==> src/rtl/sweep_ctrl_pkg.sv <==
// Shared types and helpers for the triangular sweep sequencer.
package sweep_ctrl_pkg;

    localparam int WIDTH_DEF   = 8;
    localparam int CYC_W_DEF   = 4;
    localparam int DWELL_W_DEF = 8;

    typedef enum logic [2:0] {
        ST_IDLE     = 3'd0,
        ST_CLEAR    = 3'd1,
        ST_PRELOAD  = 3'd2,
        ST_UP       = 3'd3,
        ST_DWELL_HI = 3'd4,
        ST_DOWN     = 3'd5,
        ST_DWELL_LO = 3'd6,
        ST_DONE     = 3'd7
    } state_t;

    // A sweep needs a non-empty range and at least one repeat.
    function automatic logic cfg_ok(input logic [31:0] lo,
                                    input logic [31:0] hi,
                                    input logic [31:0] cycles);
        return (lo < hi) && (cycles != 32'd0);
    endfunction

endpackage

==> src/rtl/sweep_ctrl_dwell_timer.sv <==
// Down-counter that times the dwell at each turn of the sweep.
module dwell_timer #(
    parameter int W = 8
) (
    input  logic         clk,
    input  logic         clr,
    input  logic         load,
    input  logic [W-1:0] load_val,
    input  logic         dec,
    output logic         zero
);

    logic [W-1:0] count_reg;

    // Load has priority; decrement saturates at zero.
    always_ff @(posedge clk) begin
        if (clr) begin
            count_reg <= '0;
        end else if (load) begin
            count_reg <= load_val;
        end else if (dec && (count_reg != '0)) begin
            count_reg <= count_reg - W'(1);
        end
    end

    assign zero = (count_reg == '0);

endmodule

==> src/rtl/sweep_ctrl.sv <==
// Sequencer driving an up/down counter through repeated lo..hi..lo triangles.
import sweep_ctrl_pkg::*;

module sweep_ctrl #(
    parameter int WIDTH   = WIDTH_DEF,
    parameter int CYC_W   = CYC_W_DEF,
    parameter int DWELL_W = DWELL_W_DEF
) (
    input  logic               clk,
    input  logic               clr,
    input  logic               start,
    input  logic               stop,
    input  logic [WIDTH-1:0]   lo,
    input  logic [WIDTH-1:0]   hi,
    input  logic [CYC_W-1:0]   cycles,
    input  logic [DWELL_W-1:0] dwell,
    input  logic [WIDTH-1:0]   cnt_data,
    output logic               cnt_clr,
    output logic               cnt_en,
    output logic               cnt_up,
    output logic               busy,
    output logic               done,
    output logic               err,
    output logic               aborted,
    output logic [CYC_W-1:0]   sweep_cnt
);

    state_t               state_reg, state_next;
    logic [WIDTH-1:0]     lo_reg, hi_reg;
    logic [CYC_W-1:0]     cycles_reg;
    logic [DWELL_W-1:0]   dwell_reg;
    logic [CYC_W-1:0]     sweep_cnt_reg;
    logic                 err_reg, aborted_reg;

    logic                 latch_cfg, accept, reject, sweep_inc;
    logic                 tmr_load, tmr_dec, tmr_zero;
    logic [DWELL_W-1:0]   tmr_val;

    // Dwell of zero behaves as one cycle, so the timer is loaded with D-1.
    assign tmr_val = (dwell_reg == '0) ? '0 : dwell_reg - DWELL_W'(1);
    assign tmr_dec = (state_reg == ST_DWELL_HI) || (state_reg == ST_DWELL_LO);

    dwell_timer #(.W(DWELL_W)) u_dwell_timer (
        .clk      (clk),
        .clr      (clr),
        .load     (tmr_load),
        .load_val (tmr_val),
        .dec      (tmr_dec),
        .zero     (tmr_zero)
    );

    // Next-state logic; stop in any busy state overrides every transition.
    always_comb begin
        state_next = state_reg;
        latch_cfg  = 1'b0;
        accept     = 1'b0;
        reject     = 1'b0;
        sweep_inc  = 1'b0;
        tmr_load   = 1'b0;
        case (state_reg)
            ST_IDLE: begin
                if (start && !stop) begin
                    latch_cfg = 1'b1;
                    if (cfg_ok(32'(lo), 32'(hi), 32'(cycles))) begin
                        accept     = 1'b1;
                        state_next = ST_CLEAR;
                    end else begin
                        reject = 1'b1;
                    end
                end
            end
            ST_CLEAR:   state_next = ST_PRELOAD;
            ST_PRELOAD: if (cnt_data == lo_reg) state_next = ST_UP;
            ST_UP: begin
                if (cnt_data == hi_reg) begin
                    state_next = ST_DWELL_HI;
                    tmr_load   = 1'b1;
                end
            end
            ST_DWELL_HI: if (tmr_zero) state_next = ST_DOWN;
            ST_DOWN: begin
                if (cnt_data == lo_reg) begin
                    state_next = ST_DWELL_LO;
                    tmr_load   = 1'b1;
                end
            end
            ST_DWELL_LO: begin
                if (tmr_zero) begin
                    sweep_inc  = 1'b1;
                    state_next = (sweep_cnt_reg + CYC_W'(1) == cycles_reg) ? ST_DONE : ST_UP;
                end
            end
            ST_DONE:  state_next = ST_IDLE;
            default:  state_next = ST_IDLE;
        endcase
        if ((state_reg != ST_IDLE) && stop) begin
            state_next = ST_IDLE;
            sweep_inc  = 1'b0;
            tmr_load   = 1'b0;
        end
    end

    // State, shadow configuration, sweep count and the registered pulses.
    always_ff @(posedge clk) begin
        if (clr) begin
            state_reg     <= ST_IDLE;
            lo_reg        <= '0;
            hi_reg        <= '0;
            cycles_reg    <= '0;
            dwell_reg     <= '0;
            sweep_cnt_reg <= '0;
            err_reg       <= 1'b0;
            aborted_reg   <= 1'b0;
        end else begin
            state_reg <= state_next;
            if (latch_cfg) begin
                lo_reg     <= lo;
                hi_reg     <= hi;
                cycles_reg <= cycles;
                dwell_reg  <= dwell;
            end
            if (accept) begin
                sweep_cnt_reg <= '0;
            end else if (sweep_inc) begin
                sweep_cnt_reg <= sweep_cnt_reg + CYC_W'(1);
            end
            err_reg     <= reject;
            aborted_reg <= (state_reg != ST_IDLE) && stop;
        end
    end

    // Counter drive: enable drops the moment the target is reached or stop is seen.
    always_comb begin
        cnt_en = 1'b0;
        if (!clr && !stop) begin
            case (state_reg)
                ST_PRELOAD: cnt_en = (cnt_data != lo_reg);
                ST_UP:      cnt_en = (cnt_data != hi_reg);
                ST_DOWN:    cnt_en = (cnt_data != lo_reg);
                default:    cnt_en = 1'b0;
            endcase
        end
    end

    assign cnt_clr   = clr || (state_reg == ST_CLEAR);
    assign cnt_up    = !clr && ((state_reg == ST_PRELOAD) || (state_reg == ST_UP));
    assign busy      = !clr && (state_reg != ST_IDLE);
    assign done      = !clr && !stop && (state_reg == ST_DONE);
    assign err       = err_reg;
    assign aborted   = aborted_reg;
    assign sweep_cnt = sweep_cnt_reg;

endmodule

==> config.mk <==
export PLATFORM = asap7
export DESIGN_NAME = sweep_ctrl
export DESIGN_NICKNAME = d
export VERILOG_FILES = /design/src/rtl/sweep_ctrl_pkg.sv /design/src/rtl/sweep_ctrl_dwell_timer.sv /design/src/rtl/sweep_ctrl.sv
export SDC_FILE = /design/constraint.sdc
export NUM_CORES = 1
export LEC_CHECK = 0
export ABC_AREA = 0
export BUFFER_PORTS_ARGS = -buffer_cell BUFx2_ASAP7_75t_R
export CORE_ASPECT_RATIO = 0.75
export CORE_MARGIN = 2
export CORE_UTILIZATION = 36
export CORNER = TC
export CTS_BUF_LIST = BUFx4_ASAP7_75t_R BUFx8_ASAP7_75t_R BUFx16f_ASAP7_75t_R
export CTS_CLUSTER_DIAMETER = 50
export CTS_CLUSTER_SIZE = 8
export DETAILED_ROUTE_END_ITERATION = 10
export GPL_TIMING_DRIVEN = 0
export SLEW_MARGIN = 20
export SYNTH_ARGS = -nofsm -noshare
export SYNTH_HDL_FRONTEND = slang
export SYNTH_SLANG_ARGS = --single-unit
==> constraint.sdc <==
# times in ps, capacitances in fF
create_clock -name clk -period 253 [get_ports clk]
set_input_delay 12.65 -clock clk [delete_from_list [all_inputs] [get_ports clk]]
set_output_delay 12.65 -clock clk [all_outputs]
set_load 1 [all_outputs]
==> asap7_excerpts/config.mk <==
# Excerpt of asap7/config.mk
# A value set with ?= is a default, which the design's own settings replace.
export DONT_USE_CELLS          = *x1p*_ASAP7* *xp*_ASAP7*
export DONT_USE_CELLS          += SDF* ICG*
export MIN_ROUTING_LAYER       ?= M2
export MIN_CLK_ROUTING_LAYER   ?= M4
export MAX_ROUTING_LAYER       ?= M7
==> asap7_excerpts/tech.lef <==
# Excerpt of asap7/lef/asap7_tech_1x_201209.lef
LAYER M2
  TYPE ROUTING ;
  DIRECTION HORIZONTAL ;
  WIDTH 0.018 ;
  PITCH 0.045 0.036 ;
END M2
LAYER M3
  TYPE ROUTING ;
  DIRECTION VERTICAL ;
  PITCH 0.036 ;
  WIDTH 0.018 ;
END M3
LAYER M4
  TYPE ROUTING ;
  DIRECTION HORIZONTAL ;
  PITCH 0.048 ;
  WIDTH 0.024 ;
END M4
LAYER M5
  TYPE ROUTING ;
  DIRECTION VERTICAL ;
  PITCH 0.048 ;
  WIDTH 0.024 ;
END M5
LAYER M6
  TYPE ROUTING ;
  DIRECTION HORIZONTAL ;
  PITCH 0.064 ;
  WIDTH 0.032 ;
END M6
LAYER M7
  TYPE ROUTING ;
  DIRECTION VERTICAL ;
  PITCH 0.064 ;
  WIDTH 0.032 ;
  TYPE ROUTING ;
  DIRECTION VERTICAL ;
END M7
# Excerpt of asap7/lef/asap7sc7p5t_28_R_1x_220121a.lef
SITE asap7sc7p5t
  CLASS CORE ;
  SIZE 0.054 BY 0.270 ;
END asap7sc7p5t
==> asap7_excerpts/setRC.tcl <==
# Excerpt of asap7/setRC.tcl
# Resistance in kohm and capacitance in fF, per um of wire. Final timing uses extracted values instead.
set_layer_rc -layer M2 -resistance 4.62311E-02 -capacitance 1.84542E-01
set_layer_rc -layer M3 -resistance 3.63251E-02 -capacitance 1.53955E-01
set_layer_rc -layer M4 -resistance 2.03083E-02 -capacitance 1.89434E-01
set_layer_rc -layer M5 -resistance 1.93005E-02 -capacitance 1.71593E-01
set_layer_rc -layer M6 -resistance 1.18619E-02 -capacitance 1.76146E-01
set_layer_rc -layer M7 -resistance 1.25311E-02 -capacitance 1.47030E-01
set_wire_rc -signal -resistance 3.23151E-02 -capacitance 1.73323E-01
set_wire_rc -clock -resistance 5.13971E-02 -capacitance 1.44549E-01
==> asap7_excerpts/cells.lib <==
/* An excerpt, not the whole library; the values are those that the flow read. It holds, for a
   selection of cell families, the type with the most instances after synthesis of the first run. It
   also covers part of the worst setup path after synthesis of the first run. Some of that path's
   arcs have their delay table, in full. Where several tables fit an arc's edges, the slowest sets
   its delay; tables that set no delay on this path are left out. Further tables are examples, with
   their first few index points only. All files have the units and conditions of the first.
   Everything else is left out. */
/* asap7/lib/NLDM/asap7sc7p5t_INVBUF_RVT_TT_nldm_220122.lib.gz */
library (asap7sc7p5t_INVBUF_RVT_TT_nldm_211120) {
  delay_model : table_lookup;
  capacitive_load_unit (1,ff);
  leakage_power_unit : "1pW";
  time_unit : "1ps";
  voltage_unit : "1V";
  nom_temperature : 25;
  nom_voltage : 0.7;
  operating_conditions (PVT_0P7V_25C) {
    process : 1;
    temperature : 25;
    voltage : 0.7;
  }
  cell (INVx1_ASAP7_75t_R) {
    area : 0.04374;
    leakage_power () {
      value : 51.1588;
    }
    pin (Y) {
      direction : output;
      function : "!A";
      max_capacitance : 46.08;
    }
    pin (A) {
      direction : input;
      capacitance : 0.619928;
      rise_capacitance : 0.619928;
      fall_capacitance : 0.619647;
    }
  }
}
/* asap7/lib/NLDM/asap7sc7p5t_OA_RVT_TT_nldm_211120.lib.gz */
library (asap7sc7p5t_OA_RVT_TT_nldm_211120) {
  lu_table_template (delay_template_7x7_x1) {
    variable_1 : input_net_transition;
    variable_2 : total_output_net_capacitance;
  }
  cell (OA211x2_ASAP7_75t_R) {
    area : 0.11664;
    leakage_power () {
      value : 158.446;
    }
    pin (Y) {
      direction : output;
      function : "(A1 * B * C) + (A2 * B * C)";
      max_capacitance : 92.16;
      timing () {
        related_pin : "C";
        timing_sense : positive_unate;
        timing_type : combinational;
        when : "(A1 * !A2 * B)";
        cell_rise (delay_template_7x7_x1) {
          index_1 ("5, 10, 20, 40, 80, 160, 320");
          index_2 ("1.44, 2.88, 5.76, 11.52, 23.04, 46.08, 92.16");
          values ( \
            "27.2437, 31.3882, 38.2983, 50.5156, 73.6664, 119.301, 210.298", \
            "28.2983, 32.4518, 39.37, 51.6055, 74.7399, 120.387, 211.38", \
            "30.1584, 34.3029, 41.2192, 53.4413, 76.5944, 122.238, 213.232", \
            "33.4002, 37.5604, 44.5144, 56.7526, 79.9123, 125.55, 216.543", \
            "38.5294, 42.7933, 49.8346, 62.2113, 85.4581, 131.087, 222.085", \
            "45.4182, 49.867, 57.1032, 69.62, 92.9274, 138.727, 229.762", \
            "53.3619, 58.2769, 65.7964, 78.5854, 102.041, 147.791, 239.04" \
          );
        }
      }
    }
    pin (A1) {
      direction : input;
      capacitance : 0.488092;
      rise_capacitance : 0.483123;
      fall_capacitance : 0.488092;
    }
    pin (A2) {
      direction : input;
      capacitance : 0.516908;
      rise_capacitance : 0.516651;
      fall_capacitance : 0.516908;
    }
    pin (B) {
      direction : input;
      capacitance : 0.393812;
      rise_capacitance : 0.393812;
      fall_capacitance : 0.387549;
    }
    pin (C) {
      direction : input;
      capacitance : 0.404454;
      rise_capacitance : 0.404454;
      fall_capacitance : 0.395856;
    }
  }
}
/* asap7/lib/NLDM/asap7sc7p5t_SEQ_RVT_TT_nldm_220123.lib */
library (asap7sc7p5t_SEQ_RVT_TT_nldm_220123) {
  power_lut_template (passive_power_template_7x1) {
    variable_1 : input_transition_time;
  }
  cell (DFFHQNx1_ASAP7_75t_R) {
    area : 0.2916;
    leakage_power () {
      value : 229.737;
    }
    pin (QN) {
      direction : output;
      function : "IQN";
      max_capacitance : 46.08;
    }
    pin (CLK) {
      direction : input;
      capacitance : 0.474736;
      rise_capacitance : 0.474467;
      fall_capacitance : 0.474736;
      internal_power () {
        when : "(!D * !QN)";
        fall_power (passive_power_template_7x1) {
          index_1 ("5, 10");
          values ( \
            "0.573837, 0.570405" \
          );
        }
      }
    }
    pin (D) {
      direction : input;
      capacitance : 0.558822;
      rise_capacitance : 0.558822;
      fall_capacitance : 0.555706;
    }
    ff (IQN,IQNN) {
      clocked_on : "CLK";
      next_state : "!D";
    }
  }
}
/* asap7/lib/NLDM/asap7sc7p5t_SIMPLE_RVT_TT_nldm_211120.lib.gz */
library (asap7sc7p5t_SIMPLE_RVT_TT_nldm_211120) {
  lu_table_template (delay_template_7x7_x1) {
    variable_1 : input_net_transition;
    variable_2 : total_output_net_capacitance;
  }
  cell (AND3x1_ASAP7_75t_R) {
    area : 0.08748;
    leakage_power () {
      value : 100.76;
    }
    pin (Y) {
      direction : output;
      function : "(A * B * C)";
      max_capacitance : 46.08;
    }
    pin (A) {
      direction : input;
      capacitance : 0.589755;
      rise_capacitance : 0.589102;
      fall_capacitance : 0.589755;
    }
    pin (B) {
      direction : input;
      capacitance : 0.553015;
      rise_capacitance : 0.553015;
      fall_capacitance : 0.541101;
    }
    pin (C) {
      direction : input;
      capacitance : 0.55229;
      rise_capacitance : 0.55229;
      fall_capacitance : 0.539277;
    }
  }
  cell (AND4x2_ASAP7_75t_R) {
    area : 0.11664;
    pin (Y) {
      direction : output;
      function : "(A * B * C * D)";
      max_capacitance : 92.16;
      timing () {
        related_pin : "B";
        timing_sense : positive_unate;
        timing_type : combinational;
        cell_rise (delay_template_7x7_x1) {
          index_1 ("5, 10, 20, 40, 80, 160, 320");
          index_2 ("1.44, 2.88, 5.76, 11.52, 23.04, 46.08, 92.16");
          values ( \
            "34.2603, 38.9979, 46.6861, 59.7203, 83.4373, 129.367, 220.669", \
            "35.3562, 40.0818, 47.7807, 60.8208, 84.5404, 130.483, 221.77", \
            "37.5603, 42.3004, 49.9744, 63.0118, 86.7342, 132.664, 223.964", \
            "42.3381, 47.066, 54.6744, 67.7017, 91.4397, 137.38, 228.681", \
            "49.8737, 54.7035, 62.5484, 75.7512, 99.5903, 145.544, 236.857", \
            "61.0516, 66.0175, 74.0394, 87.3898, 111.277, 157.624, 248.915", \
            "77.1802, 82.6442, 90.9704, 104.506, 128.449, 174.698, 266.473" \
          );
        }
      }
    }
    pin (A) {
      direction : input;
      capacitance : 0.594102;
      rise_capacitance : 0.593134;
      fall_capacitance : 0.594102;
    }
    pin (B) {
      direction : input;
      capacitance : 0.551155;
      rise_capacitance : 0.551155;
      fall_capacitance : 0.540222;
    }
    pin (C) {
      direction : input;
      capacitance : 0.548683;
      rise_capacitance : 0.548683;
      fall_capacitance : 0.536434;
    }
    pin (D) {
      direction : input;
      capacitance : 0.565816;
      rise_capacitance : 0.565816;
      fall_capacitance : 0.553128;
    }
  }
  cell (NAND2x1_ASAP7_75t_R) {
    area : 0.08748;
    leakage_power () {
      value : 91.2355;
    }
    pin (Y) {
      direction : output;
      function : "(!A) + (!B)";
      max_capacitance : 46.08;
    }
    pin (A) {
      direction : input;
      capacitance : 0.990183;
      rise_capacitance : 0.990183;
      fall_capacitance : 0.953971;
    }
    pin (B) {
      direction : input;
      capacitance : 0.990331;
      rise_capacitance : 0.988843;
      fall_capacitance : 0.990331;
    }
  }
}
# Cells and area after synthesis of the first run, for the excerpt's cell types
# cell n total_area_um2
set synth_cells_by_type {}
lappend synth_cells_by_type {DFFHQNx1 45 13.122}
lappend synth_cells_by_type {OA211x2 36 4.199}
lappend synth_cells_by_type {NAND2x1 35 3.062}
lappend synth_cells_by_type {INVx1 28 1.225}
lappend synth_cells_by_type {AND3x1 16 1.400}
lappend synth_cells_by_type {AND4x2 4 0.467}
lappend synth_cells_by_type {{other types (31)} 154 18.225}
lappend synth_cells_by_type {{all cells} 318 41.699}

# Cell delays on the worst setup path before layout of the first run
# No wires, ideal clock.
dict set report synth_launch {
  path_type {register to register}
  launch_clk_at_ps 0.0
}
# cell arc edge_in_out in_slew_ps load_cap_fF arc_delay_ps out_arrival_ps
set synth_path_arcs {}
lappend synth_path_arcs {DFFHQNx1 CLK->QN rise->rise 0.0 4.65 66.1 66.1}
lappend synth_path_arcs {AND4x2 B->Y rise->rise 51.6 1.79 45.7 111.8}
lappend synth_path_arcs {AOI211x1 A1->Y rise->fall 18.9 3.36 33.0 144.8}
lappend synth_path_arcs {INVx1 A->Y fall->rise 52.9 1.09 20.3 165.2}
lappend synth_path_arcs {AND4x1 D->Y rise->rise 23.2 1.50 36.9 202.1}
lappend synth_path_arcs {OA211x2 C->Y rise->rise 21.4 0.55 27.8 229.9}
lappend synth_path_arcs {OA21x2 A1->Y rise->rise 10.5 0.56 20.5 250.4}
dict set report synth_capture {
  arrival_ps 250.4
  t_required_ps 235.5
  slack_ps -14.8
}

==> reports/metrics.yaml, run 1 <==
clock_network:
  cts-root-buf: "BUFx4"
  clock_latency_ps: 59
  h-tree-depth: 2
  clk_path_buf_depth: 2
  cts-buffers-inserted: 5
  clk_pin_slew_worst_paths_ps: 29
  cts_tree: "built"
  cts.sinks: 45
critical_path:
  path_class: "reg2out"
  crit_chain: "XOR2x2 -> AND4x2 -> AOI21x1 -> OR3x1 -> AND3x1 -> BUFx3"
  cp_slowest_stage_delay_ps: 63
  crit_arrival_ps: 289
  cp.required_ps: 240
  crit_fanout: 4
  cp_slowest_cell: "DFFHQNx1"
  end_kind: "output pin"
  cp-start-kind: "flop"
synthesis:
  yosysWarnings: 1
  synthCells: 318
  async_reset_ff_frac: 0
  syn_nets: 358
  ys_seq_elements: 45
  ys.flop_type: "DFFHQNx1"
  yosysSeqAreaShare: 0.315
  syn_avg_cell_area_um2: 0.131
  synth.distinct_cells: 37
  syn-cell-area_um2: 41.7
timing:
  timing.setup.tns_ps: -180
  fin_hold_ws_ps: 2.32
  fin_ws_ps: -49.1
  clock_skew_ps: 4.75
  finalHoldViolCount: 0
  post-route-period-util: 1.19
  rsz0062_at_grt: "yes"
  layout_min_cycle_time_ps: 302
  relSlewSlack: 0.765
  max_freq_mhz: 3310
  setup_viol: 11
  tightest_slew_ps: 75.2
  final-max-slew-violation-count: 0
placed_design:
  io_buffers: 49
  post-place-ws_ps: -40.9
  dp_hpwl_um: 753
  place_congestion: 0.534
  place_area_um2: 47.4
grt:
  grt_pass1_wl_mm: 1.58
  grt_usage: 0.0561
  grt_max_degree: 14
  grt_pass1_vias: 3168
  grt-ovfl-total: 0
cells_and_area:
  antennaDiodeCount: 0
  synthToLayoutAreaGrowth_pct: 34.6
  stdcell_area_um2: 56.1
  n_fill_cell: 608
  layout.nets: 500
  layout-drive-gt1-share: 0.562
pwr:
  vdd_ir_drop_max_mv: 4.01
  p_leak_nw: 56.3
  powerDensity_nw_per_um2: 14700
floorplan:
  initial_core_util: 0.378
  die_area_um2: 219
  fp.coreArea_um2: 110
  row_count: 33
  io_pins: 51
  floorplan.die.width_um: 16.4
  die_h_um: 13.3
drt:
  vias: 3461
  wl_per_cell_um: 1.97
  first_pass_iters: 4
  routed_wl_mm: 1.04
  routed_via_density: 6.57
  drt_iter0_markers: 79
  ant_nets: 0
  drc: 0
status:
  violations: "setup timing"
  status: "complete, but fails checks"
run:
  maxCapViolations: 0
hold_path:
  hp-class: "in2reg"
[kinds of logic (layout without fill, tap and decap cells)]
group,after synthesis,in the layout,share of synthesized area
buf+inv,47,189,0.0689
flops,45,45,0.315
compound gates,82,82,0.233
simple gates,113,114,0.261
xor+xnor,31,31,0.123
[final cells by class]
cell class                      instances  area [um2]  share of cell area
Sequential cell                        45        13.2               0.234
Multi-Input combinational cell        227        26.2               0.467
Tap cell                               66        1.92              0.0343
Buffer                                 16        1.79              0.0319
Timing Repair Buffer                  135        10.6               0.190
Inverter                               30        1.39              0.0247
Clock buffer                            8        1.04              0.0184
[power breakdown]
group | switching (W) | internal [W]
logic | 0.000163 | 0.000210
clock network | 0.0000721 | 0.0000765
registers | 0.0000341 | 0.000271
[routing by layer]
layer / vias up / GRT usage / routed length, um
M5: 0 / 0.0137 / 31
M3: 158 / 0.0931 / 422
M1: 1388 / - / -
M7: - / 0 / 0
M2: 1889 / 0.146 / 491
M6: 0 / 0 / 0
M4: 26 / 0.0228 / 93
[synth_stat cells, drive strengths merged, types with 2 or more instances]
master  instances  share of area
AND4           12          0.031
OA31            2          0.010
OA21            6          0.015
NOR2           13          0.027
OR2             4         0.0084
OR3            13          0.027
AOI21           9          0.025
AO21           15          0.031
NAND3           3          0.012
AND3           17          0.036
XNOR2          11          0.043
OR4             3         0.0073
AND5            2          0.014
XOR2           20          0.080
AND2            9          0.019
AOI211          2         0.0084
DFFHQN         45           0.31
OA211          36           0.10
AO221           4          0.014
OAI21           3         0.0084
BUF            17          0.037
INV            30          0.032
NAND2          36          0.077
[metrics by stage]
step	cells	utilization	total power, W
after global placement	433	0.430	0.000623
after detailed placement	433	0.430	0.000624
after CTS	513	0.497	0.000801
after global routing	527	0.510	0.000854
final	527	0.510	0.000826
after floorplan	318	-	0.000574
[worst paths after layout]
kind | depth (start not counted) | startpoint | to | slack [ps]
worst max-delay path | 6 | lo_reg[2]$_SDFFE_PP0P_ | cnt_en | -49
worst min-delay path | 3 | lo[3] | lo_reg[3]$_SDFFE_PP0P_ | 2
worst max register to register | 8 | state_reg[1]$_SDFFE_PP0P_ | u_dwell_timer.count_reg[1]$_SDFFE_PP0P_ | -20
worst min register to register | 2 | u_dwell_timer.count_reg[7]$_SDFFE_PP0P_ | u_dwell_timer.count_reg[7]$_SDFFE_PP0P_ | 71
[what timing repair did]
action	4_1_cts	5_1_grt
endpoints found under the setup margin	38	30
hold buffers	41	8
resized for setup	23	10
setup buffers	28	8
endpoints found under the hold margin	33	8
pin swaps	16	19
cloned	3	1
[layout by cell type, fill, tap and decap left out, drive strengths merged, types with 2 or more instances in the layout]
cell type  Yosys  layout
AND2           9       9
OR2            4       4
AO221          4       4
OA21           6       6
AND3          17      17
BUF           17     159
OAI21          3       3
OA31           2       2
AND5           2       2
AO21          15      15
OA211         36      36
NAND2         36      37
OR4            3       3
NOR2          13      13
DFFHQN        45      45
XOR2          20      20
AND4          12      12
INV           30      30
AOI211         2       2
OR3           13      13
NAND3          3       3
XNOR2         11      11
AOI21          9       9
[critical path: cells and delay by family (launching register included)]
family                    cells  cell delay, ps
AOI/OAI and AO/OA             1              15
xor gates and xnor gates      1              40
buffers and inverters         1              18
DFF                           1              63
and+or+nand+nor               3              93
Power figures use the tool's default switching activity.
==> run 2: changes to the inputs <==
- ABC_AREA: 0 -> 1
- SKIP_LAST_GASP: default -> 1
==> run 2 against run 1 <==
Net effect: the run still ends with setup timing unresolved; critical endpoint unchanged; global-route usage down 0.29 points; clock-buffer cell count is 2 lower; combinational power rose by 8.0%; sequential cell count unchanged; clock power fell by 17%; utilization is 2.1 points lower; die area rose by 17%; area after synthesis increased by 24%; critical path depth up 1; power shrank 4.4%; largest power group unchanged; final cell count rose by 20%; non-clock buffer count decreased by 22.
==> reports/metrics.yaml, run 2 <==
status:
  status: "complete, but fails checks"
  violations: "setup timing"
drt:
  drc: 0
  wl_m2_um: 502
  vias: 3948
  m3_length_um: 505
  drt_iter0_markers: 55
  routed_wl_mm: 1.17
  wl_per_cell_um: 1.85
  first_pass_iters: 4
  routed_via_density: 6.27
  ant_nets: 0
  wl_m4_um: 106
grt:
  grt_max_degree: 19
  grt_pass1_vias: 3656
  grt_pass1_wl_mm: 1.79
  grt-ovfl-total: 0
  grt_usage: 0.0533
clock_network:
  cts_tree: "built"
  clk_path_buf_depth: 2
  cts.sinks: 45
  clock_latency_ps: 60
  cts-buffers-inserted: 5
  h-tree-depth: 2
  cts-root-buf: "BUFx4"
  clk_pin_slew_worst_paths_ps: 27
floorplan:
  die_h_um: 14.4
  die_area_um2: 256
  floorplan.die.width_um: 17.8
  fp.coreArea_um2: 138
  io_pins: 51
  initial_core_util: 0.376
  row_count: 37
pwr:
  pwr-share-comb: 0.510
  swShare: 0.370
  seq_power_share: 0.335
  p_int_w: 0.000498
  p_switching_w: 0.000292
  p_leak_nw: 67.9
  p_total_w: 0.000790
  clkPwrFrac: 0.155
  powerDensity_nw_per_um2: 11800
  vdd_ir_drop_max_mv: 4.64
timing:
  relSlewSlack: 0.747
  max_freq_mhz: 3540
  setup_viol: 46
  rsz0062_at_grt: "yes"
  clock_skew_ps: 4.02
  final-max-slew-violation-count: 0
  finalHoldViolCount: 0
  post-route-period-util: 1.12
  fin_ws_ps: -29.6
  timing.setup.tns_ps: -628
  tightest_slew_ps: 80.9
  layout_min_cycle_time_ps: 283
synthesis:
  syn-cell-area_um2: 51.7
  yosysWarnings: 1
  ys.flop_type: "DFFHQNx1"
  synth_most_common_cell: "INVx1"
  yosysSeqAreaShare: 0.254
  synth.top_cell.area_share: 0.254
  yosysTopAreaCell: "DFFHQNx1"
  synthCells: 430
  synth.distinct_cells: 29
  synth_common_cells: "INVx1, NAND2x1, DFFHQNx1"
  synth_area_leaders: "DFFHQNx1, XOR2x2, NAND2x1, NOR2x1, OA211x2"
  syn_avg_cell_area_um2: 0.120
  ys_seq_elements: 45
  syn_nets: 470
  async_reset_ff_frac: 0
placed_design:
  dp_hpwl_um: 877
  io_buffers: 49
  place_congestion: 0.552
hold_path:
  hp-class: "in2reg"
critical_path:
  cp-start-kind: "flop"
  crit_fanout: 3
  crit_chain: "INVx3 -> AND3x4 -> AO21x1 -> OAI21x1 -> NAND2x2 -> AND3x1 -> BUFx3"
  crit_arrival_ps: 270
  cp.required_ps: 240
  cp_slowest_cell: "DFFHQNx2"
  end_kind: "output pin"
  cp_slowest_stage_delay_ps: 71
  path_class: "reg2out"
cells_and_area:
  n_fill_cell: 698
  layout-drive-gt1-share: 0.486
  antennaDiodeCount: 0
  final_cell_mix: "INVx1, BUFx3, BUFx2, NAND2x1, DFFHQNx1"
  final_util: 0.488
  layout.nets: 595
  synthToLayoutAreaGrowth_pct: 30.0
run:
  maxCapViolations: 0
[run 2: cell types whose count changed after synthesis, moves of 8 or more]
cell and change:
OAI21x1 +21, INVx1 +37, NOR2x1 +31, OA211x2 -8, NAND2x1 +16, AND3x1 -11, OR3x1 +12, XOR2x2 +18
AOI21x1 +18, XOR2x1 -8, NAND3x1 +10
[run 2: layout make-up]
cell class / count / area, um2 / area share
buffer: 13 / 1.41 / 0.0211
clock buffer: 6 / 0.612 / 0.00911
clock inverter: 2 / 0.175 / 0.00260
inverter: 70 / 3.38 / 0.0503
multi-input combinational: 301 / 35.6 / 0.530
sequential: 45 / 13.2 / 0.196
tap: 74 / 2.16 / 0.0321
timing repair buffer: 116 / 10.2 / 0.153
timing repair inverter: 3 / 0.394 / 0.00586
[run 2: worst paths after layout]
check,from,endpoint,slack [ps],depth (start not counted)
worst min-delay path,clr,u_dwell_timer.count_reg[5]$_SDFFE_PP0P_,1,3
worst max-delay path,state_reg[0]$_SDFFE_PP0P_,cnt_en,-30,7
worst max register to register,lo_reg[2]$_SDFFE_PP0P_,u_dwell_timer.count_reg[7]$_SDFFE_PP0P_,-25,9
worst min register to register,u_dwell_timer.count_reg[4]$_SDFFE_PP0P_,u_dwell_timer.count_reg[4]$_SDFFE_PP0P_,75,3
[run 2: metrics by stage]
step / hold slack (ps) / cells / worst slack [ps] / area [um2]
2_1_floorplan: 19.7 / 430 / -21.1 / 52.0
3_3_place_gp: 38.4 / 553 / -41.8 / 57.7
3_5_place_dp: 38.3 / 553 / -43.6 / 57.7
4_1_cts: 0.807 / 607 / -39.0 / 63.8
5_1_grt: 0.353 / 630 / -39.0 / 67.2
6_report: 1.31 / 630 / -29.6 / 67.2
[run 2: what timing repair did]
item / 4_1_cts / 5_1_grt
setup buffers: 43 / 20
pin swaps: 32 / 24
endpoints found under the hold margin: 7 / 0
hold buffers: 3 / 0
gates cloned: 1 / 3
resized for setup: 29 / 38
endpoints found under the setup margin: 26 / 44
[run 2: cells by family after synthesis]
family,synth area share
buffers and inverters,0.0861
XOR/XNOR,0.143
flip-flops,0.254
AO/OA/AOI/OAI,0.198
AND/OR/NAND/NOR,0.319
[run 2: power by group through the flow]
| stage | clock network (W) | logic, W | registers, W |
|---|---|---|---|
| final | 0.000123 | 0.000403 | 0.000264 |
| after floorplan | 0 | 0.000230 | 0.000274 |
| after detailed placement | 0 | 0.000272 | 0.000277 |
| after global placement | 0 | 0.000269 | 0.000277 |
| after global routing | 0.000131 | 0.000419 | 0.000266 |
| after CTS | 0.000125 | 0.000327 | 0.000265 |
[run 2: worst max-delay path, delay by kind of cell (launching register included)]
| kind | cells | cell delay, ps |
|---|---|---|
| DFF | 1 | 71 |
| buffers and inverters | 2 | 36 |
| and+or+nand+nor | 3 | 69 |
| AOI/OAI and AO/OA | 2 | 35 |
[run 2: layer usage]
| layer | global-route usage | share of wire | up-vias |
|---|---|---|---|
| M3 | 0.0949 | 0.43 | 196 |
| M4 | 0.0203 | 0.091 | 41 |
| M6 | 0 | 0 | 0 |
| M1 | - | - | 1626 |
| M2 | 0.128 | 0.43 | 2085 |
| M5 | 0.0182 | 0.044 | 0 |
| M7 | 0 | 0 | - |
==> run 3: changes to the inputs <==
- PLACE_DENSITY: default -> 0.66
==> run 3 against run 2 <==
Net effect: the run still ends with setup timing unresolved; clock skew is 0.32 ps higher; utilization is 2.8 points lower; sequential cell count stayed put; critical path depth stayed put; register-to-register slack worse by 5 ps; non-clock buffer count is 28 lower; hold slack better by 0.35 ps; sequential share of layout area is 1.2 points higher; wire length is 6.9% lower; combinational power is 26% lower; sequential power hardly changed; clock power is 29% higher; critical path type unchanged; critical endpoint unchanged; largest power group unchanged.
==> reports/metrics.yaml, run 3 (synthesis results as in run 2) <==
timing:
  max_freq_mhz: 3490
  clock_skew_ps: 4.34
  fin_hold_ws_ps: 1.66
  layout_min_cycle_time_ps: 287
  fin_ws_ps: -33.6
  finalHoldViolCount: 0
  setup_viol: 12
  post-route-period-util: 1.13
  tightest_slew_ps: 78.3
  relSlewSlack: 0.755
  rsz0062_at_grt: "yes"
  final-max-slew-violation-count: 0
hold_path:
  hold_end: "dwell_reg[5]$_SDFFE_PP0P_"
  hold_depth: 3
  hold_start: "dwell[5]"
  hp-class: "in2reg"
pwr:
  powerDensity_nw_per_um2: 11400
  vdd_ir_drop_max_mv: 3.14
  p_leak_nw: 60.0
clock_network:
  cts.sinks: 45
  clk_pin_slew_worst_paths_ps: 30
  cts-root-buf: "BUFx4"
  clock_latency_ps: 60
  cts_tree: "built"
  clk_path_buf_depth: 2
  cts-buffers-inserted: 5
  h-tree-depth: 2
grt:
  grt_usage: 0.0512
  grt_max_degree: 19
  globalRoutem2Util: 0.125
  grtUsagem3: 0.0940
  grt_pass1_wl_mm: 1.73
  busiest_layer: "M2"
  grt-ovfl-total: 0
  grt_util_m4: 0.0176
  grt_pass1_vias: 3544
floorplan:
  initial_core_util: 0.376
  die_h_um: 14.4
  floorplan.die.width_um: 17.8
  die_area_um2: 256
  io_pins: 51
  row_count: 37
  fp.coreArea_um2: 138
drt:
  routed_via_density: 6.35
  wl_m2_um: 482
  drt_iter0_markers: 73
  vias: 3806
  routed_wl_mm: 1.09
  m3_length_um: 478
  wl_per_cell_um: 1.81
  ant_nets: 0
  drc: 0
  first_pass_iters: 4
  wl_m4_um: 86
critical_path:
  crit_fanout: 4
  end_kind: "output pin"
  crit_arrival_ps: 274
  rr_startpoint: "hi_reg[5]$_SDFFE_PP0P_"
  cp-start-kind: "flop"
  path_class: "reg2out"
  regToRegSetupSlack_ps: -30
  reg2reg_to: "u_dwell_timer.count_reg[7]$_SDFFE_PP0P_"
  cp.required_ps: 240
  reg2reg_depth: 9
cells_and_area:
  final_cell_mix: "INVx1, BUFx2, NAND2x1, DFFHQNx1, NOR2x1"
  layout.nets: 564
  antennaDiodeCount: 0
  layout_commonest_cell: "INVx1"
  final_util: 0.460
  layout-drive-gt1-share: 0.425
  synthToLayoutAreaGrowth_pct: 22.5
status:
  violations: "setup timing"
  status: "complete, but fails checks"
placed_design:
  dp_hpwl_um: 859
  place_congestion: 0.564
  io_buffers: 49
run:
  maxCapViolations: 0
## run 3: how the worst max path moves through the flow
stage	from	end	slack, ps	cells after the start
finish	state_reg[0]$_SDFFE_PP0P_	cnt_en	-34	7
global route	lo_reg[6]$_SDFFE_PP0P_	cnt_en	-42	8
CTS	lo_reg[6]$_SDFFE_PP0P_	cnt_en	-35	8
detailed placement	hi_reg[7]$_SDFFE_PP0P_	u_dwell_timer.count_reg[1]$_SDFFE_PP0P_	-43	9
global placement	state_reg[0]$_SDFFE_PP0P_	u_dwell_timer.count_reg[1]$_SDFFE_PP0P_	-40	7
floorplan	u_dwell_timer.count_reg[1]$_SDFFE_PP0P_	u_dwell_timer.count_reg[1]$_SDFFE_PP0P_	-21	9
## run 3: repair_timing
item / CTS / global route
gates resized for setup: 16 / 6
setup buffers: 28 / 6
cloned: 0 / 0
endpoints found under the hold margin: 9 / 0
pin swaps: 18 / 22
hold buffers: 6 / 0
endpoints found under the setup margin: 26 / 16
## run 3: report_power, final
part | total, W | internal [W] | switching (W) | leakage, nW
clock | 0.000159 | 0.0000788 | 0.0000802 | 1.49
sequential | 0.000265 | 0.000246 | 0.0000192 | 10.2
combinational | 0.000298 | 0.000141 | 0.000157 | 48.4
total | 0.000722 | 0.000466 | 0.000257 | 60.0
## run 3: metal layers
metal	vias to the layer above	part of all wire
M7	-	0
M6	0	0
M2	2021	0.44
M4	39	0.079
M1	1565	-
M3	181	0.44
M5	0	0.034
## run 3: final cells by class
class	count	area [um2]
Sequential cell	45	13.2
Fill cell	688	74.3
Inverter	70	3.21
Clock inverter	1	0.321
Multi-Input combinational cell	301	34.9
Timing Repair Buffer	88	7.26
Clock buffer	7	1.01
Tap cell	74	2.16
Buffer	13	1.30
## run 3: through the flow
| step | setup WS, ps | setup TNS [ps] | power, W | instances | instance area, um2 |
|---|---|---|---|---|---|
| 2_1_floorplan | -21.1 | -81.8 | 0.000504 | 430 | 52.0 |
| 3_3_place_gp | -39.9 | -413 | 0.000545 | 553 | 57.7 |
| 3_5_place_dp | -42.8 | -437 | 0.000548 | 553 | 57.7 |
| 4_1_cts | -34.6 | -173 | 0.000718 | 594 | 62.6 |
| 5_1_grt | -42.4 | -361 | 0.000745 | 599 | 63.3 |
| 6_report | -33.6 | -238 | 0.000722 | 599 | 63.3 |
## run 3: worst max-delay path, stage by stage, from the launching register on
cell	delay, ps
DFFHQNx2	70
INVx2	22
AND3x4	30
AO21x1	19
OAI21x1	16
NAND2x2	15
AND3x1	25
BUFx3	18
